### src/rtl/shift_pkg.sv
// Shared types for the sequential shifter: operation encoding and FSM states.
package shift_pkg;

  typedef enum logic [1:0] {
    SHIFT_SLL = 2'b00,
    SHIFT_SRL = 2'b01,
    SHIFT_SRA = 2'b10,
    SHIFT_ROR = 2'b11
  } shift_op_e;

  typedef enum logic [1:0] {
    ST_IDLE  = 2'b00,
    ST_SHIFT = 2'b01,
    ST_DONE  = 2'b10
  } shift_state_e;

endpackage

### src/rtl/shift_stage.sv
// Combinational single-step shifter: shifts data by k in 0..STEP for the selected op.
module shift_stage
  import shift_pkg::*;
#(
  parameter int unsigned WIDTH = 32,
  parameter int unsigned STEP  = 4,
  parameter int unsigned KW    = $clog2(STEP + 1)
) (
  input  logic [WIDTH-1:0] data_i,
  input  shift_op_e        op_i,
  input  logic [KW-1:0]    k_i,
  output logic [WIDTH-1:0] data_o
);

  function automatic logic [WIDTH-1:0] shift_const(logic [WIDTH-1:0] d, shift_op_e op,
                                                   int unsigned s);
    logic [WIDTH-1:0] res;
    unique case (op)
      SHIFT_SLL: res = d << s;
      SHIFT_SRL: res = d >> s;
      SHIFT_SRA: res = WIDTH'($signed(d) >>> s);
      SHIFT_ROR: res = (s == 0) ? d : ((d >> s) | (d << (WIDTH - s)));
      default:   res = d;
    endcase
    return res;
  endfunction

  // One constant-amount shifter per legal k, selected by k_i.
  always_comb begin
    data_o = data_i;
    for (int unsigned s = 0; s <= STEP; s++) begin
      if (k_i == KW'(s)) begin
        data_o = shift_const(data_i, op_i, s);
      end
    end
  end

endmodule

### src/rtl/seq_shifter.sv
// Multi-cycle shifter: accepts one op via valid/ready, shifts up to STEP bits per cycle,
// then holds the result until the consumer takes it.
module seq_shifter
  import shift_pkg::*;
#(
  parameter int unsigned WIDTH   = 32,
  parameter int unsigned STEP    = 4,
  parameter int unsigned SHAMT_W = $clog2(WIDTH)
) (
  input  logic               clk,
  input  logic               rst_n,
  input  logic               in_valid,
  output logic               in_ready,
  input  logic [1:0]         in_op,
  input  logic [SHAMT_W-1:0] in_shamt,
  input  logic [WIDTH-1:0]   in_data,
  output logic               out_valid,
  input  logic               out_ready,
  output logic [WIDTH-1:0]   out_data,
  output logic               busy
);

  localparam int unsigned KW = $clog2(STEP + 1);

  shift_state_e       state_q, state_d;
  logic [WIDTH-1:0]   data_q, data_d;
  logic [SHAMT_W-1:0] rem_q, rem_d;
  shift_op_e          op_q, op_d;
  logic [KW-1:0]      k;
  logic [WIDTH-1:0]   stage_out;

  always_comb begin
    if (32'(rem_q) < STEP) begin
      k = KW'(rem_q);
    end else begin
      k = KW'(STEP);
    end
  end

  shift_stage #(
    .WIDTH (WIDTH),
    .STEP  (STEP),
    .KW    (KW)
  ) u_stage (
    .data_i (data_q),
    .op_i   (op_q),
    .k_i    (k),
    .data_o (stage_out)
  );

  always_comb begin
    state_d = state_q;
    data_d  = data_q;
    rem_d   = rem_q;
    op_d    = op_q;
    unique case (state_q)
      ST_IDLE: begin
        if (in_valid) begin
          data_d  = in_data;
          rem_d   = in_shamt;
          op_d    = shift_op_e'(in_op);
          state_d = (in_shamt == '0) ? ST_DONE : ST_SHIFT;
        end
      end
      ST_SHIFT: begin
        data_d = stage_out;
        rem_d  = rem_q - SHAMT_W'(k);
        if (rem_d == '0) begin
          state_d = ST_DONE;
        end
      end
      ST_DONE: begin
        if (out_ready) begin
          state_d = ST_IDLE;
        end
      end
      default: state_d = ST_IDLE;
    endcase
  end

  // Outputs decode only from registered state, so no input reaches an output combinationally.
  always_comb begin
    in_ready  = (state_q == ST_IDLE);
    out_valid = (state_q == ST_DONE);
    busy      = (state_q != ST_IDLE);
    out_data  = (state_q == ST_DONE) ? data_q : '0;
  end

  always_ff @(posedge clk or negedge rst_n) begin
    if (!rst_n) begin
      state_q <= ST_IDLE;
      data_q  <= '0;
      rem_q   <= '0;
      op_q    <= SHIFT_SLL;
    end else begin
      state_q <= state_d;
      data_q  <= data_d;
      rem_q   <= rem_d;
      op_q    <= op_d;
    end
  end

endmodule

### config.mk
export PLATFORM = asap7
export DESIGN_NAME = seq_shifter
export DESIGN_NICKNAME = d
export VERILOG_FILES = /design/src/rtl/shift_pkg.sv /design/src/rtl/shift_stage.sv /design/src/rtl/seq_shifter.sv
export SDC_FILE = /design/constraint.sdc
export NUM_CORES = 1
export LEC_CHECK = 0
export BUFFER_PORTS_ARGS = -buffer_cell BUFx2_ASAP7_75t_R
export CORE_ASPECT_RATIO = 0.9
export CORE_MARGIN = 1
export CORE_UTILIZATION = 45
export CORNER = WC
export CTS_CLUSTER_DIAMETER = 15
export DETAILED_ROUTE_END_ITERATION = 12
export PLACE_DENSITY = 0.65
export SYNTH_ARGS = -nofsm -noshare
export SYNTH_HDL_FRONTEND = slang
export SYNTH_SLANG_ARGS = --single-unit
### constraint.sdc
# times in ps, capacitances in fF
create_clock -name clk -period 572 [get_ports clk]
set_input_delay 85.8 -clock clk [delete_from_list [all_inputs] [get_ports clk]]
set_output_delay 85.8 -clock clk [all_outputs]
set_load 0.5 [all_outputs]
### asap7_excerpts/config.mk
# From asap7/config.mk (excerpt)
# The design's config.mk overrides what is set with ?=.
export DONT_USE_CELLS          = *x1p*_ASAP7* *xp*_ASAP7*
export DONT_USE_CELLS          += SDF* ICG*
export IO_PLACER_H             ?= M4
export IO_PLACER_V             ?= M5
export MIN_ROUTING_LAYER       ?= M2
export MIN_CLK_ROUTING_LAYER   ?= M4
export MAX_ROUTING_LAYER       ?= M7
### asap7_excerpts/tech.lef
# From asap7/lef/asap7_tech_1x_201209.lef (excerpt)
LAYER M2
  TYPE ROUTING ;
  DIRECTION HORIZONTAL ;
  WIDTH 0.018 ;
  PITCH 0.045 0.036 ;
END M2
LAYER M3
  TYPE ROUTING ;
  DIRECTION VERTICAL ;
  PITCH 0.036 ;
  WIDTH 0.018 ;
END M3
LAYER M4
  TYPE ROUTING ;
  DIRECTION HORIZONTAL ;
  PITCH 0.048 ;
  WIDTH 0.024 ;
END M4
LAYER M5
  TYPE ROUTING ;
  DIRECTION VERTICAL ;
  PITCH 0.048 ;
  WIDTH 0.024 ;
END M5
LAYER M6
  TYPE ROUTING ;
  DIRECTION HORIZONTAL ;
  PITCH 0.064 ;
  WIDTH 0.032 ;
END M6
LAYER M7
  TYPE ROUTING ;
  DIRECTION VERTICAL ;
  PITCH 0.064 ;
  WIDTH 0.032 ;
  TYPE ROUTING ;
  DIRECTION VERTICAL ;
END M7
# From asap7/lef/asap7sc7p5t_28_R_1x_220121a.lef (excerpt)
SITE asap7sc7p5t
  CLASS CORE ;
  SIZE 0.054 BY 0.270 ;
END asap7sc7p5t
### asap7_excerpts/setRC.tcl
# From asap7/setRC.tcl (excerpt)
# kohm/um and fF/um, for estimates until the routed wires are extracted.
set_layer_rc -layer M2 -resistance 4.62311E-02 -capacitance 1.84542E-01
set_layer_rc -layer M3 -resistance 3.63251E-02 -capacitance 1.53955E-01
set_layer_rc -layer M4 -resistance 2.03083E-02 -capacitance 1.89434E-01
set_layer_rc -layer M5 -resistance 1.93005E-02 -capacitance 1.71593E-01
set_layer_rc -layer M6 -resistance 1.18619E-02 -capacitance 1.76146E-01
set_layer_rc -layer M7 -resistance 1.25311E-02 -capacitance 1.47030E-01
set_wire_rc -signal -resistance 3.23151E-02 -capacitance 1.73323E-01
set_wire_rc -clock -resistance 5.13971E-02 -capacitance 1.44549E-01
### asap7_excerpts/cells.lib
/* Parts of the Liberty data used for synthesis and timing (excerpt, values as in the source).
   Cells: for some kinds of gate, the type with the most instances after synthesis of run 1. It also
   covers part of the worst setup path after synthesis of run 1. Delay tables are given for some
   arcs of that path. Of an arc's conditions, only those that set its delay on the path are kept.
   Further tables are examples, with their first few index points only. Units and nominal
   conditions, the same in each file, are given once. Everything else is left out. */
/* asap7/lib/NLDM/asap7sc7p5t_AO_RVT_SS_nldm_211120.lib.gz */
library (asap7sc7p5t_AO_RVT_SS_nldm_211120) {
  delay_model : table_lookup;
  capacitive_load_unit (1,ff);
  leakage_power_unit : "1pW";
  time_unit : "1ps";
  voltage_unit : "1V";
  nom_temperature : 100;
  nom_voltage : 0.63;
  operating_conditions (PVT_0P63V_100C) {
    process : 1;
    temperature : 100;
    voltage : 0.63;
  }
  cell (AO21x1_ASAP7_75t_R) {
    area : 0.08748;
    leakage_power () {
      value : 1595.57;
    }
    pin (Y) {
      direction : output;
      function : "(A1 * A2) + (B)";
    }
    pin (A1) {
      direction : input;
      capacitance : 0.514506;
    }
    pin (A2) {
      direction : input;
      capacitance : 0.528252;
    }
    pin (B) {
      direction : input;
      capacitance : 0.529141;
    }
  }
}
/* asap7/lib/NLDM/asap7sc7p5t_INVBUF_RVT_SS_nldm_220122.lib.gz */
library (asap7sc7p5t_INVBUF_RVT_SS_nldm_211120) {
  lu_table_template (delay_template_7x7_x1) {
    variable_1 : input_net_transition;
    variable_2 : total_output_net_capacitance;
  }
  cell (BUFx6f_ASAP7_75t_R) {
    area : 0.1458;
    pin (Y) {
      direction : output;
      function : "A";
      timing () {
        related_pin : "A";
        timing_sense : positive_unate;
        timing_type : combinational;
        cell_fall (delay_template_7x7_x1) {
          index_1 ("5, 10, 20, 40, 80, 160, 320");
          index_2 ("2.88, 5.76, 11.52, 23.04, 46.08, 92.16, 184.32");
          values ( \
            "23.4347, 26.8166, 32.4494, 42.4492, 61.4884, 99.0754, 174.014", \
            "25.3251, 28.6431, 34.2268, 44.2316, 63.2571, 100.827, 175.808", \
            "28.8082, 32.1925, 37.8381, 47.8333, 66.8814, 104.484, 179.415", \
            "35.6888, 39.0962, 44.7122, 54.6717, 73.7153, 111.175, 186.126", \
            "45.8207, 49.4843, 55.4354, 65.6246, 84.6795, 122.125, 197.015", \
            "59.1864, 63.2342, 69.599, 80.1976, 99.4632, 136.81, 211.456", \
            "76.2117, 80.7925, 87.8708, 99.0524, 118.571, 156.154, 230.7" \
          );
        }
      }
    }
    pin (A) {
      direction : input;
      capacitance : 1.11924;
    }
  }
}
/* asap7/lib/NLDM/asap7sc7p5t_OA_RVT_SS_nldm_211120.lib.gz */
library (asap7sc7p5t_OA_RVT_SS_nldm_211120) {
  lu_table_template (delay_template_7x7_x1) {
    variable_1 : input_net_transition;
    variable_2 : total_output_net_capacitance;
  }
  cell (OA211x2_ASAP7_75t_R) {
    area : 0.11664;
    pin (Y) {
      direction : output;
      function : "(A1 * B * C) + (A2 * B * C)";
      timing () {
        related_pin : "C";
        timing_sense : positive_unate;
        timing_type : combinational;
        when : "(A1 * A2 * B)";
        cell_fall (delay_template_7x7_x1) {
          index_1 ("5, 10, 20, 40, 80, 160, 320");
          index_2 ("1.44, 2.88, 5.76, 11.52, 23.04, 46.08, 92.16");
          values ( \
            "55.3076, 61.622, 71.4805, 87.7391, 116.997, 173.55, 285.534", \
            "56.8892, 63.1709, 73.0247, 89.2667, 118.586, 175.052, 287.016", \
            "60.2558, 66.5479, 76.3532, 92.6877, 122.004, 178.452, 290.452", \
            "67.6786, 73.9354, 83.786, 100.105, 129.462, 185.945, 297.911", \
            "82.7357, 88.9136, 98.7675, 115.105, 144.441, 200.895, 312.886", \
            "109.168, 115.834, 126.065, 142.508, 171.878, 228.248, 340.224", \
            "146.833, 154.321, 165.662, 183.218, 213.314, 269.73, 381.673" \
          );
        }
      }
    }
    pin (A1) {
      direction : input;
      capacitance : 0.452518;
    }
    pin (A2) {
      direction : input;
      capacitance : 0.481403;
    }
    pin (B) {
      direction : input;
      capacitance : 0.364942;
    }
    pin (C) {
      direction : input;
      capacitance : 0.375156;
    }
  }
}
/* asap7/lib/NLDM/asap7sc7p5t_SEQ_RVT_SS_nldm_220123.lib */
library (asap7sc7p5t_SEQ_RVT_SS_nldm_220123) {
  power_lut_template (passive_power_template_7x1) {
    variable_1 : input_transition_time;
  }
  cell (DFFASRHQNx1_ASAP7_75t_R) {
    area : 0.37908;
    leakage_power () {
      value : 4004.39;
    }
    pin (QN) {
      direction : output;
      function : "IQN";
    }
    pin (CLK) {
      direction : input;
      capacitance : 0.433982;
      internal_power () {
        when : "(!D * !RESETN * !SETN * !QN)";
        rise_power (passive_power_template_7x1) {
          index_1 ("5, 10, 20");
          values ( \
            "0.212268, 0.210696, 0.208206" \
          );
        }
      }
    }
    pin (D) {
      direction : input;
      capacitance : 0.527811;
    }
    pin (RESETN) {
      direction : input;
      capacitance : 0.704025;
    }
    pin (SETN) {
      direction : input;
      capacitance : 1.02641;
    }
    ff (IQN,IQNN) {
      clear : "!SETN";
      clocked_on : "CLK";
      next_state : "!D";
      preset : "!RESETN";
    }
  }
}
/* asap7/lib/NLDM/asap7sc7p5t_SIMPLE_RVT_SS_nldm_211120.lib.gz */
library (asap7sc7p5t_SIMPLE_RVT_SS_nldm_211120) {
  cell (AND3x1_ASAP7_75t_R) {
    area : 0.08748;
    leakage_power () {
      value : 1507.8;
    }
    pin (Y) {
      direction : output;
      function : "(A * B * C)";
    }
    pin (A) {
      direction : input;
      capacitance : 0.548668;
    }
    pin (B) {
      direction : input;
      capacitance : 0.511133;
    }
    pin (C) {
      direction : input;
      capacitance : 0.510343;
    }
  }
  cell (OR3x1_ASAP7_75t_R) {
    area : 0.08748;
    leakage_power () {
      value : 1201.74;
    }
    pin (Y) {
      direction : output;
      function : "(A) + (B) + (C)";
    }
    pin (A) {
      direction : input;
      capacitance : 0.549179;
    }
    pin (B) {
      direction : input;
      capacitance : 0.510903;
    }
    pin (C) {
      direction : input;
      capacitance : 0.511424;
    }
  }
}
# Cells and area after synthesis of run 1, for the excerpt's cell types
synth_cells_by_type:
  columns: ["cell_type", "n", "total_area_um2"]
  rows:
  - ["OR3x1", 70, 6.124]
  - ["AND3x1", 61, 5.336]
  - ["AO21x1", 42, 3.674]
  - ["DFFASRHQNx1", 41, 15.542]
  - ["OA211x2", 8, 0.933]
  - ["BUFx6f", 3, 0.437]
  - ["other types (26)", 278, 28.737]
  - ["all cells", 503, 60.784]

# Slew, load and delay along the worst setup path after synthesis of run 1
# OpenSTA, ideal clock, no wires.
synth_path_start:
  path_kind: "reg2reg"
  launch_clock_arrival_ps: 0.0
synth_path_arcs:
  columns: ["cell_type", "pins", "edge_in_out", "input_transition_ps", "fanout", "load_cap_fF", "arc_delay_ps"]
  rows:
  - ["DFFASRHQNx1", "CLK->QN", "rise->fall", 0.0, 6, 5.43, 120.2]
  - ["AND3x1", "C->Y", "fall->fall", 83.9, 1, 1.12, 46.0]
  - ["BUFx6f", "A->Y", "fall->fall", 18.5, 9, 4.41, 30.1]
  - ["AND3x1", "C->Y", "fall->fall", 14.8, 1, 1.12, 27.9]
  - ["BUFx6f", "A->Y", "fall->fall", 17.5, 9, 4.90, 30.3]
  - ["OA211x2", "C->Y", "fall->fall", 15.6, 1, 0.53, 54.8]
  - ["AO21x1", "B->Y", "fall->fall", 19.8, 1, 0.51, 33.5]
  - ["OR4x1", "B->Y", "fall->fall", 13.9, 1, 1.04, 57.9]
  - ["AOI22x1", "B2->Y", "fall->rise", 26.4, 1, 0.53, 21.5]
synth_path_end:
  arrival_ps: 422.4
  required_ps: 531.0
  setup_slack_ps: 108.6

==> results of run 1 <==
## layout by cell type, fill, tap and decap left out, drive strengths merged
| master | netlist | final |
|---|---|---|
| BUF | 46 | 110 |
| OR3 | 70 | 70 |
| AND3 | 61 | 61 |
| AO21 | 42 | 42 |
| DFFASRHQN | 41 | 41 |
| TIEHI | 1 | 41 |
| AND2 | 32 | 32 |
| NOR2 | 31 | 31 |
| OAI21 | 28 | 28 |
| OA21 | 27 | 27 |
| AOI22 | 21 | 21 |
| INV | 18 | 19 |
| NAND2 | 18 | 18 |
| AO221 | 17 | 17 |
| OA33 | 17 | 17 |
| OA211 | 8 | 8 |
| AND4 | 3 | 3 |
| AO32 | 3 | 3 |
| AOI211 | 3 | 3 |
| OR2 | 3 | 3 |
| AOI21 | 3 | 3 |
| OR4 | 3 | 3 |
| OA22 | 2 | 2 |
| NAND3 | 1 | 1 |
| NOR3 | 1 | 1 |
| OR5 | 1 | 1 |
| OAI22 | 1 | 1 |
| OA222 | 1 | 1 |
## routing by layer
metal / track usage / vias up / wire length, um
M7: 0 / - / 0
M6: 0 / 0 / 0
M5: 0.0237 / 0 / 50
M4: 0.0321 / 68 / 245
M3: 0.220 / 609 / 808
M2: 0.285 / 3114 / 662
M1: - / 2059 / -
## report_power, final
group          total (mW)  switching, mW  internal, mW
Clock              0.0426         0.0237        0.0189
Sequential          0.182         0.0577         0.125
Combinational       0.678          0.350         0.327
## layout make-up
cell class              count  area [sq um]  share of cell area
well taps                  80          2.33              0.0336
multi-input cells         397          40.6               0.584
repair buffers            103          7.61               0.110
clock buffers               7         0.758              0.0109
inverters                  18         0.787              0.0113
clock inverters             1        0.0729             0.00105
tie cells                  41          1.79              0.0258
flip-flops and latches     41          15.5               0.224
## flip-flops by register name, summed over array words and instances (netlist names)
name	cells
data_q	32
state_q	2
rem_q	5
op_q	2
## final timing paths
path	from	endpoint	slack, ps	cells after the start
max in group asynchronous	rst_n	data_q[1]	389	2
setup reg to reg	rem_q[4]	data_q[18]	49	6
hold / removal	in_data[22]	data_q[22]	27	3
min in group asynchronous	rst_n	data_q[10]	36	1
hold reg to reg	data_q[11]	data_q[11]	97	1
setup / recovery	state_q[1]	out_data[26]	27	5
## per-stage QoR
| step | hold slack, ps | instances | total power [mW] | cell area [sq um] | util |
|---|---|---|---|---|---|
| 2_1_floorplan | 57.6 | 543 | 0.760 | 62.5 | - |
| 4_1_cts | 26.0 | 687 | 0.893 | 69.4 | 0.526 |
| 5_1_grt | 23.4 | 688 | 0.936 | 69.5 | 0.527 |
| 6_report | 26.9 | 688 | 0.903 | 69.5 | 0.527 |
| 3_5_place_dp | 97.7 | 679 | 0.849 | 68.6 | 0.520 |
| 3_3_place_gp | 97.2 | 679 | 0.845 | 68.6 | 0.520 |
## synthesized netlist by cell type, types with 8 or more instances
cell	instances	area, sq um
OR3x1	70	6.12
AND3x1	61	5.34
AO21x1	42	3.67
DFFASRHQNx1	41	15.5
AND2x2	32	2.80
NOR2x1	31	2.71
BUFx2	30	2.19
OAI21x1	28	3.27
OA21x2	27	2.76
AOI22x1	21	3.06
INVx1	18	0.787
AO221x1	17	2.48
NAND2x1	17	1.49
OA33x2	17	2.48
BUFx3	9	0.787
OA211x2	8	0.933
## tightest hold or removal path, cell delays in order
cell,delay [ps]
BUFx2,24
OAI21x1,18
AOI22x1,15
## cells by family after synthesis
kind of cell           synth area share
other                          0.000720
AOI/OAI and AO/OA                 0.337
buffers and inverters            0.0768
and+or+nand+nor                   0.330
DFF                               0.256
## timing repair
item                       4_1_cts  5_1_grt
setup endpoints to repair        0       22
hold endpoints to repair         0        0
hold buffers                     0        0
setup buffers                    0        1
==> metrics.txt, run 1 <==
outcome finished, final reports clean; post-synthesis sequential area ratio 0.256; Die Footprint 186 sq um; Initial Util 0.461; first-pass iteration count of the detailed router 4; Final period util 0.953; GRT Total Usage 0.115; crit-path max cell delay 94 ps; WL/cell 2.57 um; Worst Path Buf+Inv 3; Clock Skew 7.24 ps; initial drt markers 251; post-route setup TNS 0 ps; post-synth cell types 32; critical path arrival 459 ps; diode count 0; hold crit path type input pin to flop; CTS Root Cell BUFx4; Hold Fails Final Rpt 0; fin worst setup slack 27.0 ps; HPWL reported at the end of detailed placement 1290 um; remaining global-route overflow 0; CTS Buf Count 5; ratio of cells with drive above 1 in the final layout 0.337; Final ANT Viol Nets 0; RSZ-0062 raised after global routing no; Leak Pwr 705 nW; Post-Syn Instances 503; CP max-delay cell DFFASRHQNx1; RePlAce Congestion 0.577; Clock Tree Buf Depth 2; CTS tree built; Synth Flop Type DFFASRHQNx1; worst skew pair latency 88 ps; Max Fclk 1830 MHz; clk slew on worst S/H paths 42 ps; Rel. slew slack 0.239; dpl ws 56.5 ps; Critical Path RT 486 ps; async set-or-reset flop fraction in the synthesized netlist 1.00; I/O pin count 78; vias in the first global route 5166; # DRC 0; Worst setup EP type output pin; cells along the critical path INVx1 > NAND2x1 > BUFx3 > NOR2x1 > BUFx2; Mapped Area 60.8 sq um; FF+latch count, synth 41; Vias/cell 8.50; final wirelength 1770 um; first-pass GRT wire length 2740 um; Pwr Density 13000 nW/um^2; pin count of the biggest net entering global routing 35; Die Wd 14.3 um; layout filler cell count 787; worst vdd ir 3.74 mV; crit-path leading delay family buffers and inverters; MaxCap Viol Count 0; PostCTS Resize Cnt 0; Slew @ Worst Pin 244 ps; Die Ht 13.0 um; port buffer count 77; NumNets Final 650; syn avg cell area 0.121 sq um; Slew Limit Fails 0; Site Rows 40; Worst Path Max Fanout 27; CP Class flop to output pin; min cycle time layout 545 ps; Critical Path Source Type flop; CTS H-tree lvls 2; CTS Sinks 41; Ys Warns 1; core box area 132 sq um; Vias 5850; Final Setup Violations 0; Syn-to-layout area delta 14.3%
(Power assumes the default switching activity.)
==> run 2, diff against run 1 <==
Settings changed: CTS_BUF_LIST from default to BUFx4_ASAP7_75t_R BUFx8_ASAP7_75t_R.
==> metrics.txt, run 2 (same netlist as run 1, synthesis figures left out) <==
outcome finished, final reports clean; Critical Path RT 486 ps; post-route setup TNS 0 ps; Pwr Density 13000 nW/um^2; most frequent cells in the layout BUFx2 (98), OR3x1 (70), AND3x1 (61); Die Footprint 186 sq um; Initial Util 0.461; Vias 5774; initial drt markers 232; CP Class flop to output pin; clk slew on worst S/H paths 40 ps; Hold Fails Final Rpt 0; CTS tree built; first-pass iteration count of the detailed router 4; worst skew pair latency 87 ps; net switching fraction of the power 0.477; most common cell after layout, fill and taps aside BUFx2; Sequential Power Share 0.202; Final Setup Violations 0; Die Ht 13.0 um; Slew Limit Fails 0; CTS H-tree lvls 2; Largest Register data_q; Comb power frac 0.750; Site Rows 40; Final ANT Viol Nets 0; RSZ-0062 raised after global routing no; I/O pin count 78; Slew @ Worst Pin 231 ps; pin count of the biggest net entering global routing 35; worst vdd ir 3.75 mV; internal power 0.471 mW; hold crit path type input pin to flop; ratio of cells with drive above 1 in the final layout 0.337; MaxCap Viol Count 0; port buffer count 77; # DRC 0; GRT Total Usage 0.115; Rel. slew slack 0.280; Syn-to-layout area delta 14.3%; min cycle time layout 544 ps; Clock Skew 6.63 ps; CTS Root Cell BUFx4; Die Wd 14.3 um; final wirelength 1760 um; NetSw 0.431 mW; vias in the first global route 5153; CTS Sinks 41; Max Fclk 1840 MHz; WL/cell 2.56 um; critical path arrival 458 ps; CTS Buf Count 5; Worst setup EP type output pin; RePlAce Congestion 0.577; Final period util 0.950; Clock Tree Buf Depth 2; Largest regs data_q x32, rem_q x5; PostCTS Resize Cnt 0; Clk pwr share 0.048; remaining global-route overflow 0; HPWL reported at the end of detailed placement 1290 um; Core Util, Final 0.527; Critical Path Source Type flop; max reg flops 32; Vias/cell 8.39; first-pass GRT wire length 2730 um; Worst Path Max Fanout 27; diode count 0; core box area 132 sq um; NumNets Final 650; Leak Pwr 706 nW
-- run 2: cell types whose count changed in the layout (fill, tap and decap cells not counted) --
cell | before | now
BUFx4 | 5 | 6
BUFx2 | 99 | 98
-- run 2: power by group through the flow --
stage | Sequential [mW] | Combinational [mW] | Clock [mW]
2_1_floorplan | 0.168 | 0.592 | 0
3_3_place_gp | 0.186 | 0.659 | 0
3_5_place_dp | 0.186 | 0.663 | 0
4_1_cts | 0.184 | 0.666 | 0.0438
5_1_grt | 0.185 | 0.705 | 0.0460
6_report | 0.183 | 0.678 | 0.0433
-- run 2: routing by layer --
layer  GRT usage  wire, um  share of wire
M2         0.285       674           0.38
M3         0.219       804           0.46
M4        0.0321       233           0.13
M5        0.0237        52          0.029
M6             0         0              0
M7             0         0              0
-- run 2: worst max-delay path, stage by stage, from the launching register on --
cell and delay [ps]:
DFFASRHQNx1 93, INVx1 58, NAND2x1 31, BUFx3 86
NOR2x1 42, BUFx2 39
-- run 2: final cells by class --
| class | count | area (sq um) |
|---|---|---|
| fillers | 785 | 62.3 |
| multi-input cells | 397 | 40.6 |
| flip-flops and latches | 41 | 15.5 |
| repair buffers | 103 | 7.61 |
| well taps | 80 | 2.33 |
| tie cells | 41 | 1.79 |
| clock buffers | 7 | 0.787 |
| inverters | 18 | 0.787 |
| clock inverters | 1 | 0.0729 |
-- run 2: final timing paths --
check	startpoint	end	slack, ps	depth (start not counted)
max	state_q[1]	out_data[26]	28	5
min	in_data[8]	data_q[8]	28	3
max reg2reg	rem_q[4]	data_q[18]	51	6
min reg2reg	data_q[11]	data_q[11]	97	1
max in group asynchronous	rst_n	data_q[1]	392	2
min in group asynchronous	rst_n	data_q[10]	36	1
-- run 2: timing repair --
action	4_1_cts	5_1_grt
endpoints found under the setup margin	0	22
setup buffers	0	1
hold buffers	0	0
-- run 2: through the flow --
step	hold WS, ps	power, mW	setup slack, ps	cells	instance area, sq um
floorplan	57.6	0.760	109	543	62.5
global placement	97.2	0.845	66.3	679	68.6
detailed placement	97.7	0.849	56.5	679	68.6
CTS	26.1	0.894	2.26	687	69.4
global route	23.8	0.937	6.92	688	69.5
finish	27.6	0.904	28.4	688	69.5
